<file path="src/rtl/bcd_serial_addsub.sv">
// Digit-serial signed BCD add/sub (sign-magnitude), LSD first through bcd_add; optional input check via BCD_INPUT_CHECK_EN.
// Latency: done NDIG+1 cycles after accept, 2*NDIG+1 when the result needs recomplementing.
// Backpressure: ready low while busy; start without ready is dropped, never queued.

module bcd_add (
    input  logic [3:0] a,
    input  logic [3:0] b,
    input  logic       cin,
    output logic [3:0] sum,
    output logic       cout
);
    logic [4:0] raw;

    always_comb begin
        raw = {1'b0, a} + {1'b0, b} + {4'b0000, cin};
        if (raw > 5'd9) begin
            sum  = raw[3:0] + 4'd6;
            cout = 1'b1;
        end else begin
            sum  = raw[3:0];
            cout = 1'b0;
        end
    end
endmodule

module bcd_serial_addsub #(
    parameter int NDIG = 3
) (
    input  logic                clk,
    input  logic                rst_n,
    input  logic                start,
    input  logic                op_sub,
    input  logic                a_sign,
    input  logic [4*NDIG-1:0]   a_bcd,
    input  logic                b_sign,
    input  logic [4*NDIG-1:0]   b_bcd,
    output logic                ready,
    output logic                done,
    output logic                res_sign,
    output logic [4*NDIG-1:0]   res_bcd,
    output logic                ovf,
    output logic                err
);
    localparam int W  = 4 * NDIG;
    localparam int CW = (NDIG > 1) ? $clog2(NDIG) : 1;

    typedef enum logic [1:0] {IDLE, ADD, RECOMP, FIN} state_t;

    state_t          state, state_nxt;
    logic [CW-1:0]   cnt;
    logic            carry;
    logic [W-1:0]    a_q, b_q, acc, acc_sh;
    logic            eff_sub_q, a_sign_q, sign_q, ovf_q, bad_q;
    logic            eff_sub, last;
    logic [3:0]      add_a, add_b, add_sum;
    logic            add_cout;

    function automatic logic [W-1:0] nines(input logic [W-1:0] v);
        logic [W-1:0] r;
        for (int i = 0; i < NDIG; i++) r[4*i +: 4] = 4'd9 - v[4*i +: 4];
        return r;
    endfunction

    function automatic logic any_bad(input logic [W-1:0] v);
        logic r;
        r = 1'b0;
        for (int i = 0; i < NDIG; i++) r = r | (v[4*i +: 4] > 4'd9);
        return r;
    endfunction

    assign eff_sub = a_sign ^ b_sign ^ op_sub;
    assign last    = (cnt == CW'(NDIG - 1));
    assign ready   = (state == IDLE);

    // RECOMP reuses the adder as (9 - d) + carry to form the 10's complement
    always_comb begin
        add_a = a_q[3:0];
        add_b = b_q[3:0];
        if (state == RECOMP) begin
            add_a = 4'd9 - acc[3:0];
            add_b = 4'd0;
        end
    end

    bcd_add u_bcd_add (
        .a    (add_a),
        .b    (add_b),
        .cin  (carry),
        .sum  (add_sum),
        .cout (add_cout)
    );

    always_comb begin
        acc_sh            = acc >> 4;
        acc_sh[W-1 -: 4]  = add_sum;
    end

    always_comb begin
        state_nxt = state;
        case (state)
            IDLE:    if (start) state_nxt = ADD;
            ADD:     if (last) state_nxt = (eff_sub_q && !add_cout) ? RECOMP : FIN;
            RECOMP:  if (last) state_nxt = FIN;
            FIN:     state_nxt = IDLE;
            default: state_nxt = IDLE;
        endcase
    end

    always_ff @(posedge clk or negedge rst_n) begin
        if (!rst_n) state <= IDLE;
        else        state <= state_nxt;
    end

    always_ff @(posedge clk or negedge rst_n) begin
        if (!rst_n) begin
            cnt       <= '0;
            carry     <= 1'b0;
            a_q       <= '0;
            b_q       <= '0;
            acc       <= '0;
            eff_sub_q <= 1'b0;
            a_sign_q  <= 1'b0;
            sign_q    <= 1'b0;
            ovf_q     <= 1'b0;
            bad_q     <= 1'b0;
        end else begin
            case (state)
                IDLE: if (start) begin
                    a_q       <= a_bcd;
                    b_q       <= eff_sub ? nines(b_bcd) : b_bcd;
                    carry     <= eff_sub;
                    cnt       <= '0;
                    eff_sub_q <= eff_sub;
                    a_sign_q  <= a_sign;
                    bad_q     <= any_bad(a_bcd) | any_bad(b_bcd);
                end
                ADD: begin
                    acc   <= acc_sh;
                    a_q   <= a_q >> 4;
                    b_q   <= b_q >> 4;
                    carry <= add_cout;
                    cnt   <= cnt + 1'b1;
                    if (last) begin
                        cnt <= '0;
                        if (!eff_sub_q) begin
                            sign_q <= a_sign_q;
                            ovf_q  <= add_cout;
                        end else if (add_cout) begin
                            sign_q <= a_sign_q;
                            ovf_q  <= 1'b0;
                        end else begin
                            sign_q <= ~a_sign_q;
                            ovf_q  <= 1'b0;
                            carry  <= 1'b1;
                        end
                    end
                end
                RECOMP: begin
                    acc   <= acc_sh;
                    carry <= add_cout;
                    cnt   <= last ? '0 : cnt + 1'b1;
                end
                default: ;
            endcase
        end
    end

    // Result outputs only change at FIN; they hold across later requests
    always_ff @(posedge clk or negedge rst_n) begin
        if (!rst_n) begin
            done     <= 1'b0;
            res_sign <= 1'b0;
            res_bcd  <= '0;
            ovf      <= 1'b0;
        end else begin
            done <= (state == FIN);
            if (state == FIN) begin
`ifdef BCD_INPUT_CHECK_EN
                if (bad_q) begin
                    res_sign <= 1'b0;
                    res_bcd  <= '0;
                    ovf      <= 1'b0;
                end else begin
                    res_sign <= ovf_q ? sign_q : (sign_q & (|acc));
                    res_bcd  <= acc;
                    ovf      <= ovf_q;
                end
`else
                res_sign <= ovf_q ? sign_q : (sign_q & (|acc));
                res_bcd  <= acc;
                ovf      <= ovf_q;
`endif
            end
        end
    end

`ifdef BCD_INPUT_CHECK_EN
    always_ff @(posedge clk or negedge rst_n) begin
        if (!rst_n)             err <= 1'b0;
        else if (state == FIN)  err <= bad_q;
    end
`else
    assign err = 1'b0;
    logic unused_bad;
    assign unused_bad = bad_q;
`endif

endmodule

</file>
<file path="config.mk">
export PLATFORM = asap7
export DESIGN_NAME = bcd_serial_addsub
export DESIGN_NICKNAME = d
export VERILOG_FILES = /design/src/rtl/bcd_serial_addsub.sv
export SDC_FILE = /design/constraint.sdc
export NUM_CORES = 1
export LEC_CHECK = 0
export ABC_CLOCK_PERIOD_IN_PS = 670
export BUFFER_PORTS_ARGS = -buffer_cell BUFx2_ASAP7_75t_R
export CAP_MARGIN = 10
export CORE_AREA = 1 1 10.3 10.5
export CORNER = TC
export DETAILED_ROUTE_END_ITERATION = 16
export DIE_AREA = 0 0 11.3 11.5
export PLACE_DENSITY_LB_ADDON = 0.15
export RECOVER_POWER = 100
export SETUP_SLACK_MARGIN = 15.0
export SLEW_MARGIN = 10
export SYNTH_ARGS = -nofsm -noshare
export SYNTH_HDL_FRONTEND = slang
export SYNTH_HIERARCHICAL = 1
export SYNTH_MINIMUM_KEEP_SIZE = 0
export SYNTH_SLANG_ARGS = --single-unit
</file>
<file path="constraint.sdc">
# times in ps, capacitances in fF
create_clock -name clk -period 670 [get_ports clk]
set_clock_uncertainty 15 [all_clocks]
set_input_delay 33.5 -clock clk [delete_from_list [all_inputs] [get_ports clk]]
set_output_delay 33.5 -clock clk [all_outputs]
set_load 5 [all_outputs]
</file>
<file path="asap7_excerpts/config.mk">
# Some lines of asap7/config.mk
# The design's config.mk overrides what is set with ?=.
export DONT_USE_CELLS          = *x1p*_ASAP7* *xp*_ASAP7*
export DONT_USE_CELLS          += SDF* ICG*
export PLACE_DENSITY ?= 0.60
export MIN_ROUTING_LAYER       ?= M2
export MIN_CLK_ROUTING_LAYER   ?= M4
export MAX_ROUTING_LAYER       ?= M7
</file>
<file path="asap7_excerpts/tech.lef">
# Some lines of asap7/lef/asap7_tech_1x_201209.lef
LAYER M1
  TYPE ROUTING ;
  DIRECTION VERTICAL ;
  PITCH 0.036 ;
  WIDTH 0.018 ;
END M1
LAYER M2
  TYPE ROUTING ;
  DIRECTION HORIZONTAL ;
  WIDTH 0.018 ;
  PITCH 0.045 0.036 ;
END M2
LAYER M3
  TYPE ROUTING ;
  DIRECTION VERTICAL ;
  PITCH 0.036 ;
  WIDTH 0.018 ;
END M3
LAYER M4
  TYPE ROUTING ;
  DIRECTION HORIZONTAL ;
  PITCH 0.048 ;
  WIDTH 0.024 ;
END M4
LAYER M5
  TYPE ROUTING ;
  DIRECTION VERTICAL ;
  PITCH 0.048 ;
  WIDTH 0.024 ;
END M5
LAYER M6
  TYPE ROUTING ;
  DIRECTION HORIZONTAL ;
  PITCH 0.064 ;
  WIDTH 0.032 ;
END M6
LAYER M7
  TYPE ROUTING ;
  DIRECTION VERTICAL ;
  PITCH 0.064 ;
  WIDTH 0.032 ;
  TYPE ROUTING ;
  DIRECTION VERTICAL ;
END M7
# Some lines of asap7/lef/asap7sc7p5t_28_R_1x_220121a.lef
SITE asap7sc7p5t
  CLASS CORE ;
  SIZE 0.054 BY 0.270 ;
END asap7sc7p5t
</file>
<file path="asap7_excerpts/setRC.tcl">
# Some lines of asap7/setRC.tcl
# kohm/um and fF/um, for estimates until the routed wires are extracted.
set_layer_rc -layer M2 -resistance 4.62311E-02 -capacitance 1.84542E-01
set_layer_rc -layer M3 -resistance 3.63251E-02 -capacitance 1.53955E-01
set_layer_rc -layer M4 -resistance 2.03083E-02 -capacitance 1.89434E-01
set_layer_rc -layer M5 -resistance 1.93005E-02 -capacitance 1.71593E-01
set_layer_rc -layer M6 -resistance 1.18619E-02 -capacitance 1.76146E-01
set_layer_rc -layer M7 -resistance 1.25311E-02 -capacitance 1.47030E-01
set_wire_rc -signal -resistance 3.23151E-02 -capacitance 1.73323E-01
set_wire_rc -clock -resistance 5.13971E-02 -capacitance 1.44549E-01
</file>
<file path="asap7_excerpts/cells.lib">
/* An excerpt, not the whole library; the values are those that the flow read. It holds, for a
   selection of cell families, the type with the most total area after synthesis. Some cells of the
   worst setup path after synthesis are included. Some of that path's arcs have their delay table,
   with only the index points near the path's slews and loads. Of an arc's conditions, only those
   that set its delay on the path are kept. The other tables are samples, cut to their first index
   points. All files have the units and conditions of the first. Everything else is left out. */
/* asap7/lib/NLDM/asap7sc7p5t_AO_RVT_TT_nldm_211120.lib.gz */
library (asap7sc7p5t_AO_RVT_TT_nldm_211120) {
  delay_model : table_lookup;
  capacitive_load_unit (1,ff);
  leakage_power_unit : "1pW";
  time_unit : "1ps";
  voltage_unit : "1V";
  nom_temperature : 25;
  nom_voltage : 0.7;
  operating_conditions (PVT_0P7V_25C) {
    process : 1;
    temperature : 25;
    voltage : 0.7;
  }
  lu_table_template (delay_template_7x7_x1) {
    variable_1 : input_net_transition;
    variable_2 : total_output_net_capacitance;
  }
  power_lut_template (power_template_7x7_x1) {
    variable_1 : input_transition_time;
    variable_2 : total_output_net_capacitance;
  }
  cell (AO21x1_ASAP7_75t_R) {
    area : 0.08748;
    pin (Y) {
      direction : output;
      function : "(A1 * A2) + (B)";
      timing () {
        related_pin : "B";
        timing_sense : positive_unate;
        timing_type : combinational;
        when : "(!A1 * A2)";
        cell_fall (delay_template_7x7_x1) {
          index_1 ("5, 10, 20, 40, 80");
          index_2 ("0.72, 1.44, 2.88");
          values ( \
            "20.81, 23.8612, 29.1279", \
            "22.0584, 25.1099, 30.3734", \
            "24.6174, 27.6486, 32.9208", \
            "28.9417, 32.0751, 37.433", \
            "35.149, 38.4277, 43.9538" \
          );
        }
      }
    }
    pin (A1) {
      direction : input;
      capacitance : 0.556025;
      rise_capacitance : 0.556025;
      fall_capacitance : 0.547479;
    }
    pin (A2) {
      direction : input;
      capacitance : 0.57002;
      rise_capacitance : 0.57002;
      fall_capacitance : 0.56961;
    }
    pin (B) {
      direction : input;
      capacitance : 0.570737;
      rise_capacitance : 0.56451;
      fall_capacitance : 0.570737;
    }
  }
  cell (AOI21x1_ASAP7_75t_R) {
    area : 0.11664;
    leakage_power () {
      value : 126.959;
    }
    pin (Y) {
      direction : output;
      function : "(!A1 * !B) + (!A2 * !B)";
      internal_power () {
        related_pin : "B";
        when : "(!A1 * !A2)";
        rise_power (power_template_7x7_x1) {
          index_1 ("5, 10, 20");
          index_2 ("0.36, 0.72");
          values ( \
            "0.253657, 0.257604", \
            "0.247912, 0.252821", \
            "0.24765, 0.247589" \
          );
        }
      }
    }
    pin (A1) {
      direction : input;
      capacitance : 1.11252;
      rise_capacitance : 1.09883;
      fall_capacitance : 1.11252;
    }
    pin (A2) {
      direction : input;
      capacitance : 0.963289;
      rise_capacitance : 0.963289;
      fall_capacitance : 0.962465;
    }
    pin (B) {
      direction : input;
      capacitance : 1.13437;
      rise_capacitance : 1.13437;
      fall_capacitance : 1.1324;
    }
  }
}
/* asap7/lib/NLDM/asap7sc7p5t_INVBUF_RVT_TT_nldm_220122.lib.gz */
library (asap7sc7p5t_INVBUF_RVT_TT_nldm_211120) {
  lu_table_template (delay_template_7x7_x1) {
    variable_1 : input_net_transition;
    variable_2 : total_output_net_capacitance;
  }
  cell (INVx1_ASAP7_75t_R) {
    area : 0.04374;
    pin (Y) {
      direction : output;
      function : "!A";
      timing () {
        related_pin : "A";
        timing_sense : negative_unate;
        timing_type : combinational;
        cell_fall (delay_template_7x7_x1) {
          index_1 ("10, 20, 40, 80");
          index_2 ("0.72, 1.44, 2.88");
          values ( \
            "7.71302, 10.1596, 14.8368", \
            "10.1061, 13.3743, 18.4017", \
            "13.269, 17.8226, 24.5832", \
            "17.3575, 23.7179, 33.1966" \
          );
        }
      }
    }
    pin (A) {
      direction : input;
      capacitance : 0.619928;
      rise_capacitance : 0.619928;
      fall_capacitance : 0.619647;
    }
  }
}
/* asap7/lib/NLDM/asap7sc7p5t_OA_RVT_TT_nldm_211120.lib.gz */
library (asap7sc7p5t_OA_RVT_TT_nldm_211120) {
  lu_table_template (delay_template_7x7_x1) {
    variable_1 : input_net_transition;
    variable_2 : total_output_net_capacitance;
  }
  cell (OA21x2_ASAP7_75t_R) {
    area : 0.10206;
    pin (Y) {
      direction : output;
      function : "(A1 * B) + (A2 * B)";
      timing () {
        related_pin : "A2";
        timing_sense : positive_unate;
        timing_type : combinational;
        cell_rise (delay_template_7x7_x1) {
          index_1 ("5, 10");
          index_2 ("1.44, 2.88");
          values ( \
            "20.4887, 24.1613", \
            "21.9589, 25.6327" \
          );
        }
      }
    }
    pin (A1) {
      direction : input;
      capacitance : 0.554684;
      rise_capacitance : 0.547145;
      fall_capacitance : 0.554684;
    }
    pin (A2) {
      direction : input;
      capacitance : 0.584891;
      rise_capacitance : 0.583924;
      fall_capacitance : 0.584891;
    }
    pin (B) {
      direction : input;
      capacitance : 0.572654;
      rise_capacitance : 0.572654;
      fall_capacitance : 0.565111;
    }
  }
}
/* asap7/lib/NLDM/asap7sc7p5t_SEQ_RVT_TT_nldm_220123.lib */
library (asap7sc7p5t_SEQ_RVT_TT_nldm_220123) {
  power_lut_template (passive_power_template_7x1) {
    variable_1 : input_transition_time;
  }
  cell (DFFASRHQNx1_ASAP7_75t_R) {
    area : 0.37908;
    leakage_power () {
      value : 288.555;
    }
    pin (QN) {
      direction : output;
      function : "IQN";
    }
    pin (CLK) {
      direction : input;
      capacitance : 0.462899;
      rise_capacitance : 0.462899;
      fall_capacitance : 0.461096;
      internal_power () {
        when : "(!D * !RESETN * !SETN * !QN)";
        rise_power (passive_power_template_7x1) {
          index_1 ("5, 10, 20");
          values ( \
            "0.267014, 0.264108, 0.259228" \
          );
        }
      }
    }
    pin (D) {
      direction : input;
      capacitance : 0.561679;
      rise_capacitance : 0.561679;
      fall_capacitance : 0.558755;
    }
    pin (RESETN) {
      direction : input;
      capacitance : 0.73979;
      rise_capacitance : 0.73979;
      fall_capacitance : 0.737324;
    }
    pin (SETN) {
      direction : input;
      capacitance : 1.07945;
      rise_capacitance : 1.07724;
      fall_capacitance : 1.07945;
    }
    ff (IQN,IQNN) {
      clear : "!SETN";
      clocked_on : "CLK";
      next_state : "!D";
      preset : "!RESETN";
    }
  }
}
/* asap7/lib/NLDM/asap7sc7p5t_SIMPLE_RVT_TT_nldm_211120.lib.gz */
library (asap7sc7p5t_SIMPLE_RVT_TT_nldm_211120) {
  lu_table_template (delay_template_7x7_x1) {
    variable_1 : input_net_transition;
    variable_2 : total_output_net_capacitance;
  }
  cell (AND2x2_ASAP7_75t_R) {
    area : 0.08748;
    pin (Y) {
      direction : output;
      function : "(A * B)";
      timing () {
        related_pin : "A";
        timing_sense : positive_unate;
        timing_type : combinational;
        cell_rise (delay_template_7x7_x1) {
          index_1 ("10, 20, 40");
          index_2 ("2.88, 5.76");
          values ( \
            "24.452, 30.7625", \
            "26.7769, 33.0713", \
            "30.6699, 37.0588" \
          );
        }
      }
    }
    pin (A) {
      direction : input;
      capacitance : 0.483326;
      rise_capacitance : 0.483326;
      fall_capacitance : 0.470103;
    }
    pin (B) {
      direction : input;
      capacitance : 0.526322;
      rise_capacitance : 0.526025;
      fall_capacitance : 0.526322;
    }
  }
  cell (FAx1_ASAP7_75t_R) {
    area : 0.20412;
    pin (CON) {
      direction : output;
      function : "(!A * !B) + (!A * !CI) + (!B * !CI)";
    }
    pin (SN) {
      direction : output;
      function : "(A * B * !CI) + (A * !B * CI) + (!A * B * CI) + (!A * !B * !CI)";
      timing () {
        related_pin : "CI";
        timing_sense : positive_unate;
        timing_type : combinational;
        when : "(!A * B)";
        cell_fall (delay_template_7x7_x1) {
          index_1 ("10, 20");
          index_2 ("2.88, 5.76");
          values ( \
            "79.0035, 132.937", \
            "82.2491, 136.04" \
          );
        }
      }
    }
    pin (A) {
      direction : input;
      capacitance : 1.82696;
      rise_capacitance : 1.82329;
      fall_capacitance : 1.82696;
    }
    pin (B) {
      direction : input;
      capacitance : 1.99671;
      rise_capacitance : 1.99586;
      fall_capacitance : 1.99671;
    }
    pin (CI) {
      direction : input;
      capacitance : 1.49446;
      rise_capacitance : 1.4923;
      fall_capacitance : 1.49446;
    }
  }
  cell (NAND2x1_ASAP7_75t_R) {
    area : 0.08748;
    leakage_power () {
      value : 91.2355;
    }
    pin (Y) {
      direction : output;
      function : "(!A) + (!B)";
    }
    pin (A) {
      direction : input;
      capacitance : 0.990183;
      rise_capacitance : 0.990183;
      fall_capacitance : 0.953971;
    }
    pin (B) {
      direction : input;
      capacitance : 0.990331;
      rise_capacitance : 0.988843;
      fall_capacitance : 0.990331;
    }
  }
  cell (XNOR2x2_ASAP7_75t_R) {
    area : 0.16038;
    pin (Y) {
      direction : output;
      function : "(A * B) + (!A * !B)";
      timing () {
        related_pin : "B";
        timing_sense : negative_unate;
        timing_type : combinational;
        when : "!A";
        cell_rise (delay_template_7x7_x1) {
          index_1 ("10, 20, 40");
          index_2 ("1.44, 2.88");
          values ( \
            "29.7374, 33.0178", \
            "32.7222, 36.0274", \
            "37.669, 40.9712" \
          );
        }
      }
    }
    pin (A) {
      direction : input;
      capacitance : 0.972655;
      rise_capacitance : 0.968393;
      fall_capacitance : 0.972655;
    }
    pin (B) {
      direction : input;
      capacitance : 0.940348;
      rise_capacitance : 0.940348;
      fall_capacitance : 0.83577;
    }
  }
}
</file>
Yosys cells after proc, flatten, opt, wreduce, memory -nomap -nowiden --
Index checks and enable logic that the tools add are counted. Widths: inputs -> output; s select.
Storage, ports and cells: register bits 60, bits of input ports 30, word-level logic and storage cells 73, output and inout port bits 17
Operators by class: $lt $le $gt $ge 1, equal/unequal tests 7, multiplexer cells 25, reductions and logical operators 14, add/subtract/negate cells 8, bitwise logic cells 4
Operators by type and width (count):
- $pmux 12 s2 | 2
- $mux 12 | 3
- $sub 4x4->4 const A | 4
- $mux 4 | 3
- $reduce_or 12->1 | 1
- $mux 2 | 5
- $reduce_and 2->1 | 5
- $mux 1 | 9
- $pmux 2 s4 | 1
- $eq 2x2->1 const B | 3
- $ne 2x2->1 const B | 3
- $add 4x4->5 | 1
- $add 5x1->5 | 1
- $gt 5x4->1 const B | 1
- $add 4x3->4 const B | 1
- $pmux 2 s2 | 1
- $reduce_bool 2->1 | 2
- $pmux 1 s3 | 1
- $reduce_and 3->1 | 1
- $reduce_bool 3->1 | 1
- $add 2x1->2 const B | 1
- $eq 2x1->1 const B | 1
- $logic_not 2->1 | 1
- $reduce_or 2->1 | 1
- other kinds (5) | 6

Longest topological paths before layout --
word-level depth 11, depth in mapped cells 16, mapped depth without buffers 15

Modules after synthesis --
The synthesis kept the hierarchy.
By module, submodules not included:
- bcd_serial_addsub | cells an instance 291, area an instance 45.635 um2, sequential area each 22.745 um2, times used 1
- bcd_add | cells an instance 23, area an instance 2.595 um2, sequential area each 0.000 um2, times used 1

Worst setup path after synthesis --
Ideal clock, no wire load.
kind flip-flop to flip-flop, start reg state[0], end reg sign_q, setup slack 135.1 ps, library setup time 18.9 ps, arrival 501.0 ps, stages on the path, launching flop included 16, clock period less this slack 534.9 ps, path through DFFASRHQNx1 BUFx6f BUFx2 AND2x2 NOR2x1 AO21x1 FAx1 INVx1 MAJx2 MAJx2 FAx1 AO21x1 NAND2x1 NOR2x1 XNOR2x2 OA21x2
Between the ends: word-level cells in the longest chain between the ends 8
Ends and longest elaborated chain:
- start: declaration | RTL line 49 | state_t state, state_nxt;
- start signal: assignment | RTL line 111 | else state <= state_nxt;
- $eq 2x2->1 | RTL line 79 | if (state == RECOMP) begin
- $mux 4 | RTL line 79
- via add_a[0] | RTL line 55 | logic [3:0] add_a, add_b, add_sum;
- $add 4x4->5 | RTL line 15 | raw = {1'b0, a} + {1'b0, b} + {4'b0000, cin};
- $add 5x1->5 | RTL line 15
- $gt 5x4->1 | RTL line 16 | if (raw > 5'd9) begin
- $mux 1 | RTL line 16
- via add_cout | RTL line 56 | logic add_cout;
- $mux 1 | RTL line 148 | end else if (add_cout) begin
- $mux 1 | RTL line 145 | if (!eff_sub_q) begin
- end signal: assignment | RTL line 146 | sign_q <= a_sign_q;
- end signal: assignment | RTL line 149 | sign_q <= a_sign_q;
- end signal: assignment | RTL line 152 | sign_q <= ~a_sign_q;
- end: declaration | RTL line 53 | logic eff_sub_q, a_sign_q, sign_q, ovf_q, bad_q;
The timed path passes the listed nets, and every way through them passes these cells. A chain may end at the register's enable or synchronous reset.

Worst setup path in the final report --
start reg state[1], end reg sign_q
The elaborated chain is that of the path after synthesis.

Cells and area after synthesis, for the excerpt's cell types --
Cells by type:
- DFFASRHQNx1 | count 60, area of all instances 22.745 um2
- AOI21x1 | count 23, area of all instances 2.683 um2
- NAND2x1 | count 29, area of all instances 2.537 um2
- OA21x2 | count 21, area of all instances 2.143 um2
- INVx1 | count 31, area of all instances 1.356 um2
- AO21x1 | count 13, area of all instances 1.137 um2
- XNOR2x2 | count 5, area of all instances 0.802 um2
- FAx1 | count 3, area of all instances 0.612 um2
- AND2x2 | count 2, area of all instances 0.175 um2
- types not in the excerpt (29) | count 127, area of all instances 14.041 um2
- total | count 314, area of all instances 48.231 um2

Cell delays on the worst setup path before layout --
Ideal clock, no wire load.
Launch: kind flip-flop to flip-flop, clock arrival at the launching flip-flop 0.0 ps
Arcs:
- DFFASRHQNx1 | pins CLK -> QN, transitions rise -> rise, input slew 0.0 ps, fanout 1, load capacitance 1.20 fF, cell delay 53.0 ps
- BUFx6f | pins A -> Y, transitions rise -> rise, input slew 23.9 ps, fanout 7, load capacitance 8.49 fF, cell delay 25.1 ps
- BUFx2 | pins A -> Y, transitions rise -> rise, input slew 17.0 ps, fanout 10, load capacitance 6.24 fF, cell delay 31.5 ps
- AND2x2 | pins A -> Y, transitions rise -> rise, input slew 31.0 ps, fanout 6, load capacitance 5.21 fF, cell delay 34.1 ps
- NOR2x1 | pins B -> Y, transitions rise -> fall, input slew 28.0 ps, fanout 1, load capacitance 0.57 fF, cell delay 12.4 ps
- AO21x1 | pins B -> Y, transitions fall -> fall, input slew 14.9 ps, fanout 1, load capacitance 1.83 fF, cell delay 27.8 ps
- FAx1 | pins A -> CON, transitions fall -> rise, input slew 17.5 ps, fanout 1, load capacitance 0.62 fF, cell delay 22.4 ps
- INVx1 | pins A -> Y, transitions rise -> fall, input slew 33.9 ps, fanout 2, load capacitance 2.45 fF, cell delay 20.9 ps
- MAJx2 | pins C -> Y, transitions fall -> fall, input slew 23.8 ps, fanout 1, load capacitance 0.96 fF, cell delay 31.4 ps
- MAJx2 | pins C -> Y, transitions fall -> fall, input slew 10.8 ps, fanout 1, load capacitance 1.49 fF, cell delay 29.1 ps
- FAx1 | pins CI -> SN, transitions fall -> fall, input slew 12.5 ps, fanout 5, load capacitance 3.38 fF, cell delay 89.1 ps
- AO21x1 | pins B -> Y, transitions fall -> fall, input slew 71.5 ps, fanout 1, load capacitance 0.99 fF, cell delay 35.0 ps
- NAND2x1 | pins B -> Y, transitions fall -> rise, input slew 13.1 ps, fanout 4, load capacitance 3.59 fF, cell delay 23.0 ps
- NOR2x1 | pins B -> Y, transitions rise -> fall, input slew 39.5 ps, fanout 1, load capacitance 0.84 fF, cell delay 15.9 ps
- XNOR2x2 | pins B -> Y, transitions fall -> rise, input slew 20.1 ps, fanout 1, load capacitance 0.58 fF, cell delay 30.8 ps
- OA21x2 | pins A2 -> Y, transitions rise -> rise, input slew 9.3 ps, fanout 1, load capacitance 0.56 fF, cell delay 19.5 ps
End of the path: arrival 501.0 ps, data required time 636.1 ps, setup slack 135.1 ps

==> flow_summary.json <==
{
  "overflow": 0,
  "fp-row-count": 34,
  "timing.slew.headroom_pct": 18.7,
  "htreeDepth": 3,
  "p_int_uw": 385,
  "grt_max_degree": 61,
  "cp_data_arrival_time_ps": 606,
  "rsz0062_at_grt": "no",
  "syn_area_per_cell_um2": 0.154,
  "status": "completed",
  "period_share_pct": 86.2,
  "finalHoldViolations": 0,
  "via_per_inst": 6.19,
  "wl_per_cell_um": 1.59,
  "routabilityCongestion": 0.534,
  "r2r_start": "state[1]$_DFFE_PN0P_",
  "finalNetCount": 494,
  "criticalPathCategory": "reg2reg",
  "fillCellCount": 442,
  "clkPwrFrac_pct": 11.2,
  "yosys_warnings": 33,
  "ant_nets": 0,
  "dp_hpwl_um": 566,
  "worstPathMaxFanout": 8,
  "synth_area_leaders": "DFFASRHQNx1, AOI21x1, NAND2x1, OA21x2, NOR2x1",
  "coreArea_um2": 84.8,
  "area_growth_pct": 22.7,
  "cts_root_buf": "BUFx2",
  "crit_required_ps": 698,
  "vdd_drop_max_v": 0.00315,
  "dieArea_um2": 130,
  "finalWorstSetupSlack_ps": 92.5,
  "hold_class": "in2reg",
  "synth_top_area_share_pct": 47.2,
  "drt-total-wl_um": 848,
  "drt_iter0_drc": 147,
  "ys_seq_elements": 60,
  "die_h_um": 11.5,
  "min_period_ps": 578,
  "worstRegToRegCells": 14,
  "cts_buffers": 9,
  "setup_viol": 0,
  "vias": 3300,
  "worst_pin_slew_ps": 260,
  "syn_area_um2": 48.2,
  "start_util_pct": 56.9,
  "grt_pass1_vias": 3155,
  "cp-start-kind": "flop",
  "min_delay_path_depth": 4,
  "async_flop_share_pct": 100,
  "holdPathEnd": "b_q[2]$_DFFE_PN0P_",
  "pre_cts_ws_ps": 112,
  "p_sw_uw": 282,
  "timing.rr.end": "sign_q$_DFFE_PN0P_",
  "hold_start": "b_bcd[1]",
  "cts_sinks": 60,
  "seqPwrFrac_pct": 32.9,
  "drive_above_1_share_pct": 35.7,
  "firstDrtPassIters": 4,
  "die_w_um": 11.3,
  "regToRegSetupSlack_ps": 92,
  "power.leakage_uw": 0.0369,
  "num_io_pins": 47,
  "switching_share_pct": 42.3,
  "drv_slew": 0,
  "fin_tns_setup_ps": 0,
  "n_antenna_cell": 0,
  "postCtsSetupBuffers": 0,
  "grt.total_usage_pct": 8.32,
  "synthDistinctLibCells": 38,
  "fmax_ghz": 1.73,
  "syn_inst": 314,
  "cts_buffer_depth": 2,
  "yosysSeqAreaShare_pct": 47.2,
  "cts_tree": "built",
  "post-route-util_pct": 69.8,
  "drv_cap": 0,
  "total_power_uw": 667,
  "grt_pass1_wl_um": 1410,
  "io_buffers": 45,
  "drc": 0,
  "clk_latency_ps": 61,
  "clkSlewWorstSetupHoldPaths_ps": 28,
  "p_per_area_nw_per_um2": 11300,
  "combPwrFrac_pct": 55.9,
  "yosysTopAreaCell": "DFFASRHQNx1",
  "cp-end-kind": "flop",
  "ys.flop_type": "DFFASRHQNx1"
}
registers in the layout, summed over array words and instances, names as in the netlist:
name and count:
res_bcd 12, sign_q 1, eff_sub_q 1, carry 1, res_sign 1, done 1, b_q 12, state 2
a_q 12, ovf_q 1, acc 12, ovf 1, a_sign_q 1, cnt 2
how the worst max path moves through the flow:
stage | from | to | slack [ps] | depth (start not counted)
detailed placement | state[1]$_DFFE_PN0P_ | state[0]$_DFFE_PN0P_ | 112 | 15
global route | state[1]$_DFFE_PN0P_ | sign_q$_DFFE_PN0P_ | 72 | 14
CTS | state[1]$_DFFE_PN0P_ | sign_q$_DFFE_PN0P_ | 107 | 14
global placement | state[1]$_DFFE_PN0P_ | state[0]$_DFFE_PN0P_ | 122 | 15
floorplan | state[0]$_DFFE_PN0P_ | sign_q$_DFFE_PN0P_ | 135 | 15
finish | state[1]$_DFFE_PN0P_ | sign_q$_DFFE_PN0P_ | 92 | 14
cells in the final DEF, fill, tap and decap left out, types with 2 or more instances in the layout:
master and instances:
BUFx2 106, OR2x2 2, INVx1 33, FAx1 3, NOR2x1 17, OAI21x1 6, XOR2x2 4, AO21x2 3
OA21x2 21, AND5x1 2, AOI21x1 23, MAJx2 2, AND2x4 2, XNOR2x1 7, TIEHIx1 60, OAI22x1 6
OA211x2 11, AND3x1 15, BUFx8 2, BUFx10 2, NAND2x1 31, AO21x1 13, DFFASRHQNx1 60, XNOR2x2 5
OR3x1 10, AND2x2 3, AO32x1 8
logic make-up (layout without fill, tap and decap cells):
kind of cell | Yosys count | after routing | synth area share [%]
compound gates | 94 | 94 | 21.9
xor+xnor | 16 | 16 | 5.53
flops | 60 | 60 | 47.2
simple gates | 85 | 85 | 16.3
fa+ha+maj | 5 | 5 | 1.81
buf+inv | 52 | 144 | 7.10
other cells | 2 | 61 | 0.181
per-layer routing:
| metal | track usage (%) | wire length (um) | up-vias |
|---|---|---|---|
| M1 | - | - | 1272 |
| M2 | 17.2 | 290 | 1814 |
| M3 | 17.5 | 448 | 185 |
| M4 | 3.13 | 83 | 29 |
| M5 | 3.04 | 25 | 0 |
| M6 | 0 | 0 | 0 |
| M7 | 0 | 0 | - |
power groups by stage:
stage / clock (uW) / combinational (uW) / sequential, uW
floorplan: 0 / 344 / 216
global placement: 0 / 364 / 223
detailed placement: 0 / 369 / 224
CTS: 74.7 / 376 / 220
global route: 78.2 / 392 / 223
finish: 74.6 / 373 / 219
stage by stage:
stage / hold slack [ps] / instances / cell area, um2
3_3_place_gp: 40.8 / 470 / 54.4
5_1_grt: 3.26 / 533 / 59.2
6_report: 6.22 / 533 / 59.2
3_5_place_dp: 41.9 / 470 / 54.4
2_1_floorplan: -2.66 / 373 / 50.8
4_1_cts: 1.50 / 525 / 58.9
cell type report:
cell class | instances | area (um2) | share of cell area, %
Clock buffer | 15 | 1.56 | 2.64
Inverter | 34 | 1.50 | 2.54
Multi-Input combinational cell | 200 | 21.8 | 36.8
Tap cell | 68 | 1.98 | 3.35
Timing Repair Buffer | 95 | 6.93 | 11.7
Sequential cell | 60 | 22.7 | 38.4
Tie cell | 61 | 2.67 | 4.51
critical path, cell delays in order, from the launching register on:
cell,delay [ps]
DFFASRHQNx1,64
INVx1,39
AND2x2,44
NOR2x1,14
AO21x1,28
FAx1,23
INVx1,21
MAJx2,32
MAJx2,29
FAx1,114
AO21x1,40
NAND2x1,26
NOR2x1,19
XNOR2x2,31
OA21x2,20
synth_stat cells (2+ instances only):
cell         count
DFFASRHQNx1     60
INVx1           31
NAND2x1         29
AOI21x1         23
OA21x2          21
NOR2x1          17
AND3x1          15
AO21x1          13
BUFx2           11
OA211x2         11
OR3x1           10
AO32x1           8
XNOR2x1          7
OAI21x1          6
OAI22x1          6
XNOR2x2          5
BUFx6f           4
XOR2x2           4
AND2x4           3
AO21x2           3
FAx1             3
NAND2x2          3
AND2x2           2
AND5x1           2
BUFx3            2
MAJx2            2
OR2x2            2
what timing repair did:
action,CTS,global route
resized for setup,0,0
hold buffers,40,6
hold endpoints to repair,23,22
No activity file was read; power rests on OpenSTA's default activity.
